===== src/rtl/vend_pkg.sv =====
// Shared definitions for the vending controller: FSM states, coin values,
// credit ceiling and a saturating credit adder.
// Ports: none (package).
package vend_pkg;

  typedef enum logic [2:0] {
    IDLE    = 3'd0,
    COLLECT = 3'd1,
    CHECK   = 3'd2,
    VEND    = 3'd3,
    CHANGE  = 3'd4
  } state_t;

  localparam logic [7:0] COIN5      = 8'd5;
  localparam logic [7:0] COIN10     = 8'd10;
  localparam logic [7:0] COIN25     = 8'd25;
  localparam logic [7:0] CREDIT_MAX = 8'd255;

  // Add a coin to the credit, clamping at CREDIT_MAX instead of wrapping.
  function automatic logic [7:0] sat_add(input logic [7:0] a, input logic [7:0] b);
    logic [8:0] sum;
    sum = {1'b0, a} + {1'b0, b};
    return (sum > {1'b0, CREDIT_MAX}) ? CREDIT_MAX : sum[7:0];
  endfunction

endpackage


===== src/rtl/vend_if.sv =====
// Handshake/status bundle between the vending controller and its environment.
// master: drives item select, price, coin and request pulses; observes status.
// slave:  the controller; consumes pulses, drives credit and one-cycle strobes.
interface vend_if;
  logic [2:0] sel;
  logic [7:0] price;
  logic       c5;
  logic       c10;
  logic       c25;
  logic       buy;
  logic       cancel;
  logic [7:0] credit;
  logic       dispense;
  logic [2:0] item_out;
  logic [7:0] change;
  logic       change_valid;
  logic       shortfall;
  logic       coin_reject;

  modport master (
    output sel, price, c5, c10, c25, buy, cancel,
    input  credit, dispense, item_out, change, change_valid, shortfall, coin_reject
  );

  modport slave (
    input  sel, price, c5, c10, c25, buy, cancel,
    output credit, dispense, item_out, change, change_valid, shortfall, coin_reject
  );
endinterface


===== src/rtl/credit_acc.sv =====
// Credit accumulator: coin priority (25 > 10 > 5), saturating add, subtract, clear.
// Latency: credit updates on the edge the command is seen; no backpressure.
// Ports: clk, rst_n, coin pulses, add/sub/clr commands, sub_val, credit, any_coin, multi_coin.
module credit_acc
  import vend_pkg::*;
(
  input  logic       clk,
  input  logic       rst_n,
  input  logic       c5,
  input  logic       c10,
  input  logic       c25,
  input  logic       add,
  input  logic       sub,
  input  logic       clr,
  input  logic [7:0] sub_val,
  output logic [7:0] credit,
  output logic       any_coin,
  output logic       multi_coin
);

  logic [7:0] coin_val;

  always_comb begin
    coin_val = 8'd0;
    if (c25)      coin_val = COIN25;
    else if (c10) coin_val = COIN10;
    else if (c5)  coin_val = COIN5;
  end

  assign any_coin   = c5 | c10 | c25;
  assign multi_coin = (c5 & c10) | (c5 & c25) | (c10 & c25);

  // Clear wins over subtract wins over add; the FSM never asks for two at once.
  always_ff @(posedge clk or negedge rst_n) begin
    if (!rst_n) begin
      credit <= 8'd0;
    end else if (clr) begin
      credit <= 8'd0;
    end else if (sub) begin
      credit <= (credit >= sub_val) ? (credit - sub_val) : 8'd0;
    end else if (add) begin
      credit <= sat_add(credit, coin_val);
    end
  end

endmodule


===== src/rtl/vend_ctrl.sv =====
// Vending controller: collects coins, checks price, vends, then returns change.
// Latency: Buy at edge n -> dispense after n+2 -> change_valid after n+3.
// Backpressure: none; all inputs are single-cycle pulses, all outputs registered.
// Ports: clk, rst_n, bus (vend_if.slave).
module vend_ctrl
  import vend_pkg::*;
(
  input  logic   clk,
  input  logic   rst_n,
  vend_if.slave  bus
);

  state_t     state, state_n;
  logic [2:0] sel_reg, sel_reg_n;
  logic [7:0] price_reg, price_reg_n;
  logic [7:0] credit_q;
  logic       any_coin, multi_coin;
  logic       acc_add, acc_sub, acc_clr;
  logic       dispense_n, change_valid_n, shortfall_n, coin_reject_n;
  logic [2:0] item_out_n;
  logic [7:0] change_n;

  credit_acc u_acc (
    .clk        (clk),
    .rst_n      (rst_n),
    .c5         (bus.c5),
    .c10        (bus.c10),
    .c25        (bus.c25),
    .add        (acc_add),
    .sub        (acc_sub),
    .clr        (acc_clr),
    .sub_val    (price_reg),
    .credit     (credit_q),
    .any_coin   (any_coin),
    .multi_coin (multi_coin)
  );

  assign bus.credit = credit_q;

  always_ff @(posedge clk or negedge rst_n) begin
    if (!rst_n) begin
      state            <= IDLE;
      sel_reg          <= 3'd0;
      price_reg        <= 8'd0;
      bus.dispense     <= 1'b0;
      bus.item_out     <= 3'd0;
      bus.change       <= 8'd0;
      bus.change_valid <= 1'b0;
      bus.shortfall    <= 1'b0;
      bus.coin_reject  <= 1'b0;
    end else begin
      state            <= state_n;
      sel_reg          <= sel_reg_n;
      price_reg        <= price_reg_n;
      bus.dispense     <= dispense_n;
      bus.item_out     <= item_out_n;
      bus.change       <= change_n;
      bus.change_valid <= change_valid_n;
      bus.shortfall    <= shortfall_n;
      bus.coin_reject  <= coin_reject_n;
    end
  end

  always_comb begin
    state_n        = state;
    sel_reg_n      = sel_reg;
    price_reg_n    = price_reg;
    item_out_n     = bus.item_out;
    change_n       = bus.change;
    dispense_n     = 1'b0;
    change_valid_n = 1'b0;
    shortfall_n    = 1'b0;
    coin_reject_n  = 1'b0;
    acc_add        = 1'b0;
    acc_sub        = 1'b0;
    acc_clr        = 1'b0;

    case (state)
      IDLE: begin
        // Buy/Cancel are meaningless with no session open.
        acc_add       = any_coin;
        coin_reject_n = multi_coin;
        if (any_coin) state_n = COLLECT;
      end
      COLLECT: begin
        // A coin arriving with Buy/Cancel is credited on the same edge.
        acc_add       = any_coin;
        coin_reject_n = multi_coin;
        if (bus.cancel) begin
          state_n = CHANGE;
        end else if (bus.buy) begin
          sel_reg_n = bus.sel;
          state_n   = CHECK;
        end
      end
      CHECK: begin
        // Keep the sampled price so VEND subtracts what was checked.
        coin_reject_n = any_coin;
        price_reg_n   = bus.price;
        if (bus.price != 8'd0 && credit_q >= bus.price) begin
          state_n = VEND;
        end else begin
          shortfall_n = 1'b1;
          state_n     = COLLECT;
        end
      end
      VEND: begin
        coin_reject_n = any_coin;
        dispense_n    = 1'b1;
        item_out_n    = sel_reg;
        acc_sub       = 1'b1;
        state_n       = CHANGE;
      end
      CHANGE: begin
        coin_reject_n  = any_coin;
        change_valid_n = 1'b1;
        change_n       = credit_q;
        acc_clr        = 1'b1;
        state_n        = IDLE;
      end
      default: state_n = IDLE;
    endcase
  end

endmodule


===== src/flat_wrapper.sv =====
// flat-port wrapper written by rule: the top's interface ports become plain ports
module vend_ctrl_flat import vend_pkg::*;
  (clk, rst_n, bus_sel, bus_price, bus_c5, bus_c10, bus_c25, bus_buy, bus_cancel, bus_credit, bus_dispense, bus_item_out, bus_change, bus_change_valid, bus_shortfall, bus_coin_reject);
  vend_if bus_i ();
  input  logic clk;
  input  logic rst_n;
  input wire logic [$bits(bus_i.sel)-1:0] bus_sel;
  input wire logic [$bits(bus_i.price)-1:0] bus_price;
  input wire logic [$bits(bus_i.c5)-1:0] bus_c5;
  input wire logic [$bits(bus_i.c10)-1:0] bus_c10;
  input wire logic [$bits(bus_i.c25)-1:0] bus_c25;
  input wire logic [$bits(bus_i.buy)-1:0] bus_buy;
  input wire logic [$bits(bus_i.cancel)-1:0] bus_cancel;
  output wire logic [$bits(bus_i.credit)-1:0] bus_credit;
  output wire logic [$bits(bus_i.dispense)-1:0] bus_dispense;
  output wire logic [$bits(bus_i.item_out)-1:0] bus_item_out;
  output wire logic [$bits(bus_i.change)-1:0] bus_change;
  output wire logic [$bits(bus_i.change_valid)-1:0] bus_change_valid;
  output wire logic [$bits(bus_i.shortfall)-1:0] bus_shortfall;
  output wire logic [$bits(bus_i.coin_reject)-1:0] bus_coin_reject;
  assign bus_i.sel = bus_sel;
  assign bus_i.price = bus_price;
  assign bus_i.c5 = bus_c5;
  assign bus_i.c10 = bus_c10;
  assign bus_i.c25 = bus_c25;
  assign bus_i.buy = bus_buy;
  assign bus_i.cancel = bus_cancel;
  assign bus_credit = bus_i.credit;
  assign bus_dispense = bus_i.dispense;
  assign bus_item_out = bus_i.item_out;
  assign bus_change = bus_i.change;
  assign bus_change_valid = bus_i.change_valid;
  assign bus_shortfall = bus_i.shortfall;
  assign bus_coin_reject = bus_i.coin_reject;
  vend_ctrl u_core (.clk(clk), .rst_n(rst_n), .bus(bus_i));
endmodule

===== config.mk =====
export PLATFORM = ihp-sg13g2
export DESIGN_NAME = vend_ctrl_flat
export DESIGN_NICKNAME = d
export VERILOG_FILES = /design/src/rtl/vend_pkg.sv /design/src/rtl/vend_if.sv /design/src/rtl/credit_acc.sv /design/src/rtl/vend_ctrl.sv /design/src/flat_wrapper.sv
export SDC_FILE = /design/constraint.sdc
export NUM_CORES = 1
export LEC_CHECK = 0
export BUFFER_PORTS_ARGS = -buffer_cell sg13g2_buf_2
export CAP_MARGIN = 15
export CORE_ASPECT_RATIO = 1.1
export CORE_MARGIN = 18
export CORE_UTILIZATION = 62
export DETAILED_ROUTE_END_ITERATION = 8
export GPL_TIMING_DRIVEN = 0
export PLACE_DENSITY = 0.87
export SYNTH_ARGS = -nofsm -noshare
export SYNTH_HDL_FRONTEND = slang
export SYNTH_HIERARCHICAL = 1
export SYNTH_SLANG_ARGS = --single-unit
export TNS_END_PERCENT = 100

===== constraint.sdc =====
create_clock -name clk -period 4.1 [get_ports clk]
set_input_delay 0.205 -clock clk [delete_from_list [all_inputs] [get_ports clk]]
set_output_delay 0.205 -clock clk [all_outputs]
set_load 0.1 [all_outputs]

===== ihp-sg13g2_excerpts/config.mk =====
# Some lines of ihp-sg13g2/config.mk
# A value set with ?= is a default, which the design's own settings replace.
export DONT_USE_CELLS += \
sg13g2_lgcp_1 \
sg13g2_sighold \
sg13g2_slgcp_1 \
sg13g2_dfrbp_2
export CORE_MARGIN ?= 17.5
export PLACE_DENSITY ?= 0.65
export MIN_ROUTING_LAYER    ?= Metal2
export MAX_ROUTING_LAYER    ?= Metal5

===== ihp-sg13g2_excerpts/tech.lef =====
# Some lines of ihp-sg13g2/lef/sg13g2_tech.lef
LAYER Metal1
  TYPE ROUTING ;
  DIRECTION HORIZONTAL ;
  PITCH 0.42 ;
  WIDTH 0.16 ;
END Metal1
LAYER Metal2
  TYPE ROUTING ;
  DIRECTION VERTICAL ;
  PITCH 0.48 ;
  WIDTH 0.20 ;
END Metal2
LAYER Metal3
  TYPE ROUTING ;
  DIRECTION HORIZONTAL ;
  PITCH 0.42 ;
  WIDTH 0.20 ;
END Metal3
LAYER Metal4
  TYPE ROUTING ;
  DIRECTION VERTICAL ;
  PITCH 0.48 ;
  WIDTH 0.20 ;
END Metal4
LAYER Metal5
  TYPE ROUTING ;
  DIRECTION HORIZONTAL ;
  PITCH 0.42 ;
  WIDTH 0.20 ;
END Metal5
# Some lines of ihp-sg13g2/lef/sg13g2_stdcell.lef
SITE CoreSite
  CLASS CORE ;
  SIZE 0.48 BY 3.78 ;
END CoreSite

===== ihp-sg13g2_excerpts/setRC.tcl =====
# Some lines of ihp-sg13g2/setRC.tcl
# kohm/um and pF/um, for estimates until the routed wires are extracted.
set_layer_rc -layer Metal2 -resistance 2.53519E-03 -capacitance 1.69121E-04
set_layer_rc -layer Metal3 -resistance 1.54329E-03 -capacitance 1.82832E-04
set_layer_rc -layer Metal4 -resistance 6.31424E-04 -capacitance 1.66454E-04
set_layer_rc -layer Metal5 -resistance 6.84051E-04 -capacitance 8.57431E-05
set_wire_rc -signal -resistance 2.07259E-03 -capacitance 1.73072E-04
set_wire_rc -clock -resistance 2.48603E-03 -capacitance 1.44812E-04

===== ihp-sg13g2_excerpts/cells.lib =====
/* Excerpt of the cell library that the flow read, with its values unchanged. It holds, for a
   selection of cell families, the type with the most total area after synthesis of the first run.
   It also covers part of the worst setup path after synthesis of the first run. Delay tables are
   given for some arcs of that path, cut to the rows and columns near its slews and loads. Where
   several tables fit an arc's edges, the slowest sets its delay; tables that set no delay on this
   path are left out. Everything else is left out. */
/* ihp-sg13g2/lib/sg13g2_stdcell_typ_1p20V_25C.lib */
library (sg13g2_stdcell_typ_1p20V_25C) {
  delay_model : table_lookup;
  capacitive_load_unit (1,pf);
  leakage_power_unit : "1pW";
  time_unit : "1ns";
  voltage_unit : "1V";
  nom_temperature : 25;
  nom_voltage : 1.2;
  operating_conditions (sg13g2_stdcell_typ_1p20V_25C) {
    process : 1;
    temperature : 25;
    voltage : 1.2;
  }
  lu_table_template (TIMING_DELAY_7x7ds1) {
    variable_1 : input_net_transition;
    variable_2 : total_output_net_capacitance;
  }
  cell (sg13g2_a221oi_1) {
    area : 14.5152;
    cell_leakage_power : 157.856;
    pin (Y) {
      direction : "output";
      function : "!((A1*A2)+(B1*B2)+C1)";
      timing () {
        related_pin : "A2";
        timing_sense : negative_unate;
        timing_type : combinational;
        when : "(A1 * B1 * !B2 * !C1)";
        cell_rise (TIMING_DELAY_7x7ds1) {
          index_1 ("0.0186, 0.0966, 0.174");
          index_2 ("0.001, 0.0234");
          values ( \
            "0.118621, 0.318279", \
            "0.148888, 0.349803", \
            "0.16945, 0.373222" \
          );
        }
      }
    }
    pin (A1) {
      direction : "input";
      capacitance : 0.00296655;
    }
    pin (A2) {
      direction : "input";
      capacitance : 0.00300247;
    }
    pin (B1) {
      direction : "input";
      capacitance : 0.00292453;
    }
    pin (B2) {
      direction : "input";
      capacitance : 0.00302059;
    }
    pin (C1) {
      direction : "input";
      capacitance : 0.0028559;
    }
  }
  cell (sg13g2_dfrbpq_1) {
    area : 48.9888;
    cell_leakage_power : 510.516;
    pin (Q) {
      direction : "output";
      function : "IQ";
    }
    pin (CLK) {
      direction : "input";
      capacitance : 0.00276968;
    }
    pin (D) {
      direction : "input";
      capacitance : 0.00141962;
    }
    pin (RESET_B) {
      direction : "input";
      capacitance : 0.00508666;
    }
    ff (IQ,IQN) {
      clear : "RESET_B'";
      clocked_on : "CLK";
      next_state : "D";
    }
  }
  cell (sg13g2_mux2_1) {
    area : 18.144;
    cell_leakage_power : 246.339;
    pin (X) {
      direction : "output";
      function : "(!S*A0)+(S*A1)";
      timing () {
        related_pin : "S";
        timing_sense : positive_unate;
        timing_type : combinational;
        when : "(!A0 * A1)";
        cell_fall (TIMING_DELAY_7x7ds1) {
          index_1 ("0.0186, 0.0966");
          index_2 ("0.001, 0.0234");
          values ( \
            "0.108231, 0.174103", \
            "0.13872, 0.20482" \
          );
        }
      }
    }
    pin (A0) {
      direction : "input";
      capacitance : 0.00278055;
    }
    pin (A1) {
      direction : "input";
      capacitance : 0.00288461;
    }
    pin (S) {
      direction : "input";
      capacitance : 0.00505031;
    }
  }
  cell (sg13g2_nor2_2) {
    area : 10.8864;
    pin (Y) {
      direction : "output";
      function : "!(A+B)";
      timing () {
        related_pin : "A";
        timing_sense : negative_unate;
        timing_type : combinational;
        cell_fall (TIMING_DELAY_7x7ds1) {
          index_1 ("0.0966, 0.174, 0.3294");
          index_2 ("0.001, 0.0234");
          values ( \
            "0.0488899, 0.091966", \
            "0.0630889, 0.119788", \
            "0.0821447, 0.160538" \
          );
        }
      }
    }
    pin (A) {
      direction : "input";
      capacitance : 0.00580332;
    }
    pin (B) {
      direction : "input";
      capacitance : 0.00560432;
    }
  }
  cell (sg13g2_o21ai_1) {
    area : 9.072;
    cell_leakage_power : 126.64;
    pin (Y) {
      direction : "output";
      function : "!((A1+A2)*B1)";
    }
    pin (A1) {
      direction : "input";
      capacitance : 0.00337155;
    }
    pin (A2) {
      direction : "input";
      capacitance : 0.0033406;
    }
    pin (B1) {
      direction : "input";
      capacitance : 0.00320963;
    }
  }
  cell (sg13g2_or4_1) {
    area : 14.5152;
    pin (X) {
      direction : "output";
      function : "(A+B+C+D)";
      timing () {
        related_pin : "C";
        timing_sense : positive_unate;
        timing_type : combinational;
        cell_fall (TIMING_DELAY_7x7ds1) {
          index_1 ("0.0186, 0.0966, 0.174");
          index_2 ("0.001, 0.0234");
          values ( \
            "0.166238, 0.252877", \
            "0.191865, 0.279143", \
            "0.213231, 0.301363" \
          );
        }
      }
    }
    pin (A) {
      direction : "input";
      capacitance : 0.00258785;
    }
    pin (B) {
      direction : "input";
      capacitance : 0.00249715;
    }
    pin (C) {
      direction : "input";
      capacitance : 0.00246439;
    }
    pin (D) {
      direction : "input";
      capacitance : 0.00238229;
    }
  }
}

The excerpt's cells in the synthesized netlist of the first run
{"lib_cell": "dfrbpq_1", "n": 37, "total_area_um2": 1812.6}
{"lib_cell": "mux2_1", "n": 27, "total_area_um2": 489.9}
{"lib_cell": "o21ai_1", "n": 26, "total_area_um2": 235.9}
{"lib_cell": "a221oi_1", "n": 13, "total_area_um2": 188.7}
{"lib_cell": "or4_1", "n": 2, "total_area_um2": 29.0}
{"lib_cell": "nor2_2", "n": 1, "total_area_um2": 10.9}
{"lib_cell": "other types (29)", "n": 179, "total_area_um2": 1647.4}
{"lib_cell": "total", "n": 285, "total_area_um2": 4414.4}

Cell delays on the worst setup path before layout of the first run
OpenSTA, ideal clock, no wires.
{"block": "synth_launch", "path_kind": "flip-flop to flip-flop", "launch_clk_at_ns": 0.0000}
{"lib_cell": "dfrbpq_1", "pins": "CLK->Q", "edges": "rise->rise", "in_slew_ns": 0.0000, "load_pF": 0.1234, "arc_delay_ns": 0.4898}
{"lib_cell": "buf_8", "pins": "A->X", "edges": "rise->rise", "in_slew_ns": 0.5042, "load_pF": 0.0257, "arc_delay_ns": 0.1928}
{"lib_cell": "nor2b_2", "pins": "A->Y", "edges": "rise->fall", "in_slew_ns": 0.0470, "load_pF": 0.0092, "arc_delay_ns": 0.0388}
{"lib_cell": "a221oi_1", "pins": "A2->Y", "edges": "fall->rise", "in_slew_ns": 0.0330, "load_pF": 0.0057, "arc_delay_ns": 0.1661}
{"lib_cell": "nand4_1", "pins": "D->Y", "edges": "rise->fall", "in_slew_ns": 0.1439, "load_pF": 0.0112, "arc_delay_ns": 0.2034}
{"lib_cell": "a221oi_1", "pins": "B1->Y", "edges": "fall->rise", "in_slew_ns": 0.1612, "load_pF": 0.0088, "arc_delay_ns": 0.2110}
{"lib_cell": "nor2_2", "pins": "A->Y", "edges": "rise->fall", "in_slew_ns": 0.1795, "load_pF": 0.0133, "arc_delay_ns": 0.0953}
{"lib_cell": "mux2_1", "pins": "S->X", "edges": "fall->fall", "in_slew_ns": 0.0630, "load_pF": 0.0024, "arc_delay_ns": 0.1297}
{"lib_cell": "or4_1", "pins": "C->X", "edges": "fall->fall", "in_slew_ns": 0.0360, "load_pF": 0.0014, "arc_delay_ns": 0.1736}
{"block": "synth_capture", "t_arrival_ns": 1.7006, "t_required_ns": 3.9761, "slack_ns": 2.2755}

==> results of run 1 <==
per-stage QoR:
| stage | util | instance area [um2] |
|---|---|---|
| finish | 0.725 | 5050 |
| global route | 0.725 | 5050 |
| CTS | 0.725 | 5050 |
| detailed placement | 0.704 | 4910 |
| global placement | 0.684 | 4770 |
| floorplan | - | 4410 |
power by group through the flow:
stage	Combinational [W]	Clock (W)	Sequential, W
floorplan	0.000572	0	0.00114
global placement	0.00107	0	0.000826
detailed placement	0.00114	0	0.000823
CTS	0.00115	0.000166	0.000819
global route	0.00124	0.000183	0.000833
finish	0.00115	0.000164	0.000816
metal layers:
layer   wire, um  share of wire
Metal3      3610           0.41
Metal2      4840           0.55
Metal5         0              0
Metal4       360          0.041
layout by cell type, fill, tap and decap left out, drive strengths merged, types with 12 or more instances in the layout:
| master | n |
|---|---|
| nor2b | 12 |
| a221oi | 13 |
| inv | 27 |
| a21oi | 14 |
| buf | 78 |
| dfrbpq | 37 |
| mux2 | 27 |
| o21ai | 26 |
| nor3 | 12 |
| nor2 | 24 |
kinds of logic after synthesis:
family | synth area share
flops | 0.411
mux | 0.111
buf+inv | 0.0559
xor+xnor | 0.0164
simple gates | 0.247
compound gates | 0.159
worst max-delay path, delay by kind of cell, from the launching register on:
family	cells	cell delay, ns
AND/OR/NAND/NOR	5	0.76
buffers and inverters	5	0.63
flip-flops	1	0.19
multiplexers	1	0.12
AO/OA/AOI/OAI	1	0.11
synth_stat cells, types with 5 or more instances:
| master | n |
|---|---|
| nor2_1 | 23 |
| o21ai_1 | 26 |
| buf_2 | 5 |
| a21oi_1 | 14 |
| inv_1 | 22 |
| dfrbpq_1 | 37 |
| a21o_1 | 10 |
| and2_1 | 11 |
| nand2b_1 | 10 |
| a221oi_1 | 13 |
| nand3_1 | 9 |
| nor2b_1 | 10 |
| nor3_1 | 11 |
| nor4_1 | 6 |
| nand2_1 | 11 |
| mux2_1 | 27 |
final cells by class:
type	instances	area, um2
Buffer	11	112
Sequential cell	37	1810
Fill cell	307	1920
Inverter	24	134
Multi-Input combinational cell	213	2360
Clock buffer	9	131
Timing Repair Buffer	58	492
Clock inverter	3	16.3
final timing paths:
kind                                     endpoint  slack, ns  cells after the start
max                        u_core/u_acc/credit[3]       2.18                     12
min                             u_core/sel_reg[0]       0.17                      2
max reg2reg                u_core/u_acc/credit[3]       2.18                     12
min reg2reg                       u_core/state[1]       0.31                      2
max in group asynchronous    u_core/bus.change[5]       3.39                      3
min in group asynchronous     u_core/price_reg[0]       0.39                      2
==> reports/metrics.cfg, run 1 <==
[pwr]
p_total_w=0.00213
comb_power_share=0.540
power_density_mw_per_mm2=422
ir_worst_vdd_uv=4080
p_seq_frac=0.383
switching_share=0.433
clkPwrFrac=0.077
internal-power_w=0.00121
p_sw_w=0.000923
power_leakage_nw=152

[route]
ant_nets=0
drtIter0Drc=166
firstDrtPassIters=4
vias=2308
wirelength_um=8810
drc=0
drt-wirelength-per-cell_um=24.8
viasPerCell=6.50

[cts]
clockBufferDepth=2
cts.clk_slew.worst_paths_ns=0.04
cts_hold_buffers=0
cts.repair.resized=0
cts_htree_levels=3
cts_tree=done
insertion_delay_ns=0.22
numCtsBuffers=9
clock-root-buffer=buf_4
post-cts-setup-buffer-count=0
clock-sinks=37

[timing]
grt_setup_unrepaired=no
finalSetupTns_ns=0
tightest_slew_ns=0.363
finClkSkew_ns=0.00569
hold_viol=0
setup_slack_ns=2.18
holdWs_ns=0.172
drv_fanout=0
period_needed_ns=1.92
fin_crit_sh=0.467
setup_violations=0
slew-limit-headroom=0.855
clock.fmax_mhz=522
maxSlewViolCount=0

[global_route]
grtUsagemetal2=0.240
grt_pass1_vias=2306
antenna_found_initial=0
grt_usage=0.0868
grt_start_max_net_pins=9
grt_pass1_wl_um=14300
top_usage_layer=Metal2
metal3_usage=0.121
use_metal4=0.00230
overflow=0

[synthesis]
synth_area_per_cell_um2=15.5
seq_area_frac_synth=0.411
syn-num-nets=303
synth-main-ff-cell=dfrbpq_1
ys_warn_count=5
ys_ff_latch=37
synth_cell_type_count=35
yosys-top-cells-area=dfrbpq_1 (41%), mux2_1 (11%), o21ai_1 (5.3%)
synth_top_area_cell=dfrbpq_1
synthCells=285
syn_area_mm2=0.00441
synth_top_area_frac=0.411

[worst_setup_path]
cp_data_arrival_time_ns=2.03
worstSetupStartpointType=flip-flop
crit_fanout=8
cpPeakStageDelay_ns=0.32
cp_cell_sequence=buf_1, buf_1, nor3_1, buf_2, buf_1, nor2_1, inv_1, nor2_1, nor2_1, mux2_1, and2_1, a21o_1
worst_ep_required_time_ns=4.21
setup.worst_path.start=u_core/state[1]
cp_slowest_cell=nor2_1
cp-end-kind=flip-flop
criticalPathCategory=flip-flop to flip-flop
rr_startpoint=u_core/state[1]

[floorplanning]
fp.dieH_um=125
dieWidth_um=116
nWellTaps=0
io_pins=41
die-area_mm2=0.0145
rows=23
start_util=0.633
core_area_mm2=0.00697

[layout]
final_cells=355
diodes=0
area_growth_pct=14.5
final_net_count=372
final_layout_size_suffix_gt1_frac=0.177

[place]
dp_hpwl_um=6990
port_buffers=39
pre_cts_slack_ns=2.22
dp.cells=343
gp_congestion=0.495

[status]
status=finished, final reports clean

[job]
maxCapViolCount=0

[hold_path]
min_path_type=primary input to flip-flop
hold_start=bus_sel[0]

(Power assumes the default switching activity.)
==> inputs of run 2 (changes only) <==
--- a/config.mk
+++ b/config.mk
@@ -9,10 +9,10 @@
 export CAP_MARGIN = 15
 export CORE_ASPECT_RATIO = 1.1
 export CORE_MARGIN = 18
-export CORE_UTILIZATION = 62
+export CORE_UTILIZATION = 52
 export DETAILED_ROUTE_END_ITERATION = 8
 export GPL_TIMING_DRIVEN = 0
-export PLACE_DENSITY = 0.87
+export PLACE_DENSITY = 0.78
 export SYNTH_ARGS = -nofsm -noshare
 export SYNTH_HDL_FRONTEND = slang
 export SYNTH_HIERARCHICAL = 1
==> constraint.sdc (replaced) <==
create_clock -name clk -period 1.6 [get_ports clk]
set_input_delay 0.08 -clock clk [delete_from_list [all_inputs] [get_ports clk]]
set_output_delay 0.08 -clock clk [all_outputs]
set_load 0.1 [all_outputs]
==> run 2 against run 1 <==
Die area grew 13%. Utilization shrank 8.9 points. Register-to-register slack worse by 2.1 ns.
==> reports/metrics.cfg, run 2 (synthesis gave the netlist of run 1 again) <==
[floorplanning]
start_util=0.535
rows=25
nWellTaps=0
dieWidth_um=124
fp.dieH_um=133
core_area_mm2=0.00826
io_pins=41
die-area_mm2=0.0164

[worst_setup_path]
crit_fanout=8
cp_cell_sequence=buf_2, buf_4, nor2b_1, a221oi_1, nand4_1, a221oi_1, buf_2, nor2_2, mux2_1, or4_1
cp-end-kind=flip-flop
worst_ep_required_time_ns=1.72
cp_data_arrival_time_ns=1.62
cpPeakStageDelay_ns=0.20
critical_path_buf_inv_count=3
worstSetupStartpointType=flip-flop
path_delay_family=simple AND/OR/NAND/NOR gates
criticalPathCategory=flip-flop to flip-flop
cp_slowest_cell=dfrbpq_2

[cts]
cts_htree_levels=3
cts_hold_buffers=0
cts.clk_slew.worst_paths_ns=0.05
numCtsBuffers=9
clock-root-buffer=buf_4
insertion_delay_ns=0.23
cts_tree=done
clock-sinks=37
clockBufferDepth=2

[layout]
final_net_count=385
final_common_cell=buf_2
final_layout_size_suffix_gt1_frac=0.234
multi_input_area_mm2=0.00239
fin_area_mm2=0.00525
n_fill_cell=446
final_cell_mix=buf_2 (52), dfrbpq_1 (33), buf_1 (31)
area_growth_pct=18.9
seq_area_mm2=0.00182
diodes=0

[timing]
grt_setup_unrepaired=no
fin_crit_sh=0.942
finClkSkew_ns=0.0113
slew-limit-headroom=0.888
period_needed_ns=1.51
maxSlewViolCount=0
drv_fanout=0
tightest_slew_ns=0.281
holdWs_ns=0.0431
setup_violations=0
hold_viol=0
clock.fmax_mhz=664
setup_slack_ns=0.0934

[place]
dp_hpwl_um=7090
dpl_cell_area_mm2=0.00492
pre_cts_slack_ns=-0.261
port_buffers=39
gp_congestion=0.472

[hold_path]
min_path_type=primary input to flip-flop

[route]
firstDrtPassIters=4
drc=0
wirelength_um=9180
viasPerCell=6.45
ant_nets=0
vias=2401
drt-wirelength-per-cell_um=24.7
drtIter0Drc=233

[global_route]
antenna_found_initial=0
grt_usage=0.0796
grt_pass1_vias=2371
grt_pass1_wl_um=14700
grt_start_max_net_pins=9
overflow=0

[status]
status=finished, final reports clean

[job]
maxCapViolCount=0

[pwr]
p_total_w=0.00565
ir_worst_vdd_uv=6990
power_leakage_nw=215
power_density_mw_per_mm2=1080

run 2: path summary, 6_finish.rpt:
check	end	slack, ns	start	depth (start not counted)
hold / removal	u_core/sel_reg[1]	0.04	bus_sel[1]	2
setup / recovery	u_core/u_acc/credit[6]	0.09	u_core/u_acc/credit[2]	10
max in group asynchronous	u_core/bus.item_out[0]	0.74	rst_n	4
hold reg to reg	u_core/bus.change[1]	0.32	u_core/bus.change[1]	1
min in group asynchronous	u_core/u_acc/credit[5]	0.20	rst_n	2
setup reg to reg	u_core/u_acc/credit[6]	0.09	u_core/u_acc/credit[2]	10
run 2: power by group:
part           switching (W)  internal [W]  total, W
logic                0.00197       0.00114   0.00311
registers           0.000224       0.00185   0.00208
clock network       0.000224      0.000240  0.000464
total                0.00242       0.00323   0.00565
run 2: stage by stage:
step	utilization	setup TNS, ns	instances
final	0.636	0	372
after global placement	0.578	-0.465	324
after floorplan	-	0	285
after detailed placement	0.596	-1.41	344
after CTS	0.625	0	366
after global routing	0.636	0	372
run 2: what timing repair did:
action                     in CTS  in global routing
setup endpoints to repair       8                  8
resized for setup               7                 10
cloned                          0                  0
pin swaps                       4                  6
setup buffers                   6                  7
run 2: final cells by class:
cell class | count | share of cell area
multi-input cells | 213 | 0.456
clock buffers | 13 | 0.0304
repair buffers | 71 | 0.116
plain buffers | 11 | 0.0214
clock inverters | 3 | 0.00311
flip-flops and latches | 37 | 0.347
inverters | 24 | 0.0263
run 2: worst register-to-register path, stage delays in order (launching register included):
cell and delay [ns]:
dfrbpq_2 0.20, buf_2 0.09, buf_4 0.11, nor2b_1 0.04
a221oi_1 0.12, nand4_1 0.18, a221oi_1 0.18, buf_2 0.12
nor2_2 0.05, mux2_1 0.14, or4_1 0.18
run 2: metal layers:
layer   track usage  routed length [um]  up-vias
Metal1            -                   -     1213
Metal2        0.216                4820     1086
Metal3        0.116                3860       98
Metal4            0                 476        4
Metal5            0                  32        -
==> inputs of run 3 (changes only) <==
--- a/config.mk
+++ b/config.mk
@@ -5,14 +5,17 @@
 export SDC_FILE = /design/constraint.sdc
 export NUM_CORES = 1
 export LEC_CHECK = 0
+export ABC_AREA = 1
 export BUFFER_PORTS_ARGS = -buffer_cell sg13g2_buf_2
 export CAP_MARGIN = 15
+export CELL_PAD_IN_SITES_DETAIL_PLACEMENT = 1
+export CELL_PAD_IN_SITES_GLOBAL_PLACEMENT = 1
 export CORE_ASPECT_RATIO = 1.1
 export CORE_MARGIN = 18
-export CORE_UTILIZATION = 52
+export CORE_UTILIZATION = 40
 export DETAILED_ROUTE_END_ITERATION = 8
 export GPL_TIMING_DRIVEN = 0
-export PLACE_DENSITY = 0.78
+export PLACE_DENSITY_LB_ADDON = 0.1
 export SYNTH_ARGS = -nofsm -noshare
 export SYNTH_HDL_FRONTEND = slang
 export SYNTH_HIERARCHICAL = 1
==> run 3 against run 2 <==
Fmax grew 4.0%. Routed wire length down 13%. First-iteration DRC count is 58% lower. Critical endpoint is now u_core/u_acc/credit[2]. Critical path type unchanged.
==> reports/metrics.cfg, run 3 <==
[status]
status=finished, final reports clean

[cts]
cts_tree=done
insertion_delay_ns=0.23
cts_htree_levels=3
clock-sinks=37
clock-root-buffer=buf_4
clockBufferDepth=2
cts.clk_slew.worst_paths_ns=0.04
cts_hold_buffers=0
numCtsBuffers=9

[global_route]
grt_pass1_wl_um=12700
use_metal4=0.00130
overflow=0
grt_pass1_vias=1993
grt_start_max_net_pins=9
grt_usage=0.0638
top_usage_layer=Metal2
grtUsagemetal2=0.177
antenna_found_initial=0
metal3_usage=0.0901

[synthesis]
yosysMostFrequentCell=dfrbpq_1
syn-num-nets=287
synth-main-ff-cell=dfrbpq_1
synth_top_area_cell=dfrbpq_1
ys_warn_count=5
synthTopCellsByCount=dfrbpq_1 (37), nor2_1 (33), nand2_1 (31)
ys_ff_latch=37
synth_top_area_frac=0.452
syn_area_mm2=0.00401
yosys-top-cells-area=dfrbpq_1 (45%), nand2_2 (6.5%), a21oi_1 (6.1%)
synth_cell_type_count=25
synthCells=269
synth_area_per_cell_um2=14.9
seq_area_frac_synth=0.452

[timing]
period_needed_ns=1.45
fin_crit_sh=0.906
tightest_slew_ns=0.267
maxSlewViolCount=0
clock.fmax_mhz=690
slew-limit-headroom=0.894
drv_fanout=0
hold_viol=0
setup_violations=0
finClkSkew_ns=0.00333

[worst_setup_path]
cpPeakStageDelay_ns=0.22
worst_ep_required_time_ns=1.72
crit_top_cell=nand2_2
reg2regPathDepth=17
cp-end-kind=flip-flop
cp_slowest_cell=nand3_1
cp_cell_sequence=buf_8, inv_1, nor2_1, inv_1, nand2_2, nand3_1, nand2_2, nand2_2, nand2_2, nand2_2, nand2_2, nand2_2, nand3_1, nand3_1, nand2_1, nand2_1, nand2_1
rr_startpoint=u_core/u_acc/credit[2]
rrSetupSlack_ns=0.15
crit_fanout=8
cp_data_arrival_time_ns=1.57
worstSetupStartpointType=flip-flop
worstReg2RegEnd=u_core/u_acc/credit[2]
criticalPathCategory=flip-flop to flip-flop

[route]
wl_metal3_um=3240
metal4_length_um=161
drt-wirelength-per-cell_um=23.3
wl_metal2_um=4610
viasPerCell=5.50
ant_nets=0
drc=0
vias=1891
drtIter0Drc=97
wirelength_um=8010
firstDrtPassIters=4

[floorplanning]
nWellTaps=0
die-area_mm2=0.0185
start_util=0.413
dieWidth_um=131
rows=27
core_area_mm2=0.00970
io_pins=41
fp.dieH_um=141

[pwr]
p_total_w=0.00539
power_leakage_nw=302
power_density_mw_per_mm2=1140
ir_worst_vdd_uv=10600

[place]
dp_hpwl_um=6300
port_buffers=40
gp_congestion=0.490

[hold_path]
hold-path-endpoint=u_core/price_reg[2]
min_path_type=primary input to flip-flop
hold_start=bus_price[2]
min_path_cells=3

[layout]
final_cell_mix=buf_2 (40), nor2_1 (33), dfrbpq_1 (33)
fin_util=0.486
diodes=0
final_common_cell=buf_2
area_growth_pct=17.6
final_layout_size_suffix_gt1_frac=0.282
final_net_count=357
n_fill_cell=709

[job]
maxCapViolCount=0

==> run 3: cell count changes after synthesis, sizes merged, moves of 13 or more <==
cell / previous run / this run
a21oi: 14 / 30
a221oi: 13 / 0
nor2: 24 / 38
nand2: 11 / 55
o21ai: 26 / 9
mux2: 27 / 8
==> run 3: critical path: cells and delay by family, from the launching register on <==
family                 cells  cell delay [ns]
buffers and inverters      3             0.17
flip-flops                 1             0.20
AND/OR/NAND/NOR           14             0.96
==> run 3: worst max path at each step <==
| stage | startpoint | slack (ns) | endpoint | cells past startpoint |
|---|---|---|---|---|
| after floorplan | u_core/u_acc/credit[1] | 0.01 | u_core/u_acc/credit[2] | 16 |
| after global placement | u_core/u_acc/credit[1] | 0.1 | u_core/u_acc/credit[2] | 16 |
| after detailed placement | u_core/u_acc/credit[2] | 0.004 | u_core/u_acc/credit[6] | 17 |
| after CTS | u_core/u_acc/credit[2] | 0.06 | u_core/u_acc/credit[6] | 17 |
| after global routing | u_core/u_acc/credit[2] | -0.002 | u_core/u_acc/credit[4] | 16 |
| final | u_core/u_acc/credit[2] | 0.15 | u_core/u_acc/credit[2] | 17 |
==> run 3: area by class of cell <==
class | count | area (um2) | share of cell area
Multi-Input combinational cell | 197 | 1950 | 0.414
Buffer | 2 | 47.2 | 0.0100
Clock inverter | 3 | 16.3 | 0.00346
Inverter | 33 | 201 | 0.0427
Timing Repair Buffer | 59 | 517 | 0.110
Sequential cell | 37 | 1820 | 0.386
Clock buffer | 13 | 160 | 0.0339
==> run 3: power breakdown <==
group	internal, W	switching (W)
clock network	0.000240	0.000236
registers	0.00187	0.000234
logic	0.000896	0.00192
total	0.00300	0.00239
==> run 3: through the flow <==
step                TNS (ns)  instance area (um2)  setup slack, ns  std cells  hold WS, ns
finish                     0                 4720            0.151        344       0.0275
global route        -0.00185                 4720         -0.00185        344      0.00325
CTS                        0                 4620           0.0629        335       0.0200
detailed placement         0                 4450          0.00416        319        0.271
global placement           0                 4370           0.0980        309        0.261
floorplan                  0                 4010           0.0139        269        0.176
==> run 3: timing repair <==
item,in CTS,in global routing
setup endpoints to repair,2,8
setup buffers,0,9
pin swaps,0,3
resized for setup,1,6
==> run 3: routing by layer <==
metal	up-vias	part of all wire
Metal5	-	0
Metal1	1049	-
Metal3	18	0.40
Metal4	0	0.020
Metal2	824	0.58
==> run 3: logic make-up (layout without fill, tap and decap cells) <==
family / count (synthesis) / in the layout / share of synthesized area
and+or+nand+nor: 128 / 128 / 0.281
AOI/OAI and AO/OA: 42 / 42 / 0.100
DFF: 37 / 37 / 0.452
buffers and inverters: 35 / 110 / 0.0620
xor gates and xnor gates: 19 / 19 / 0.0688
muxes: 8 / 8 / 0.0362
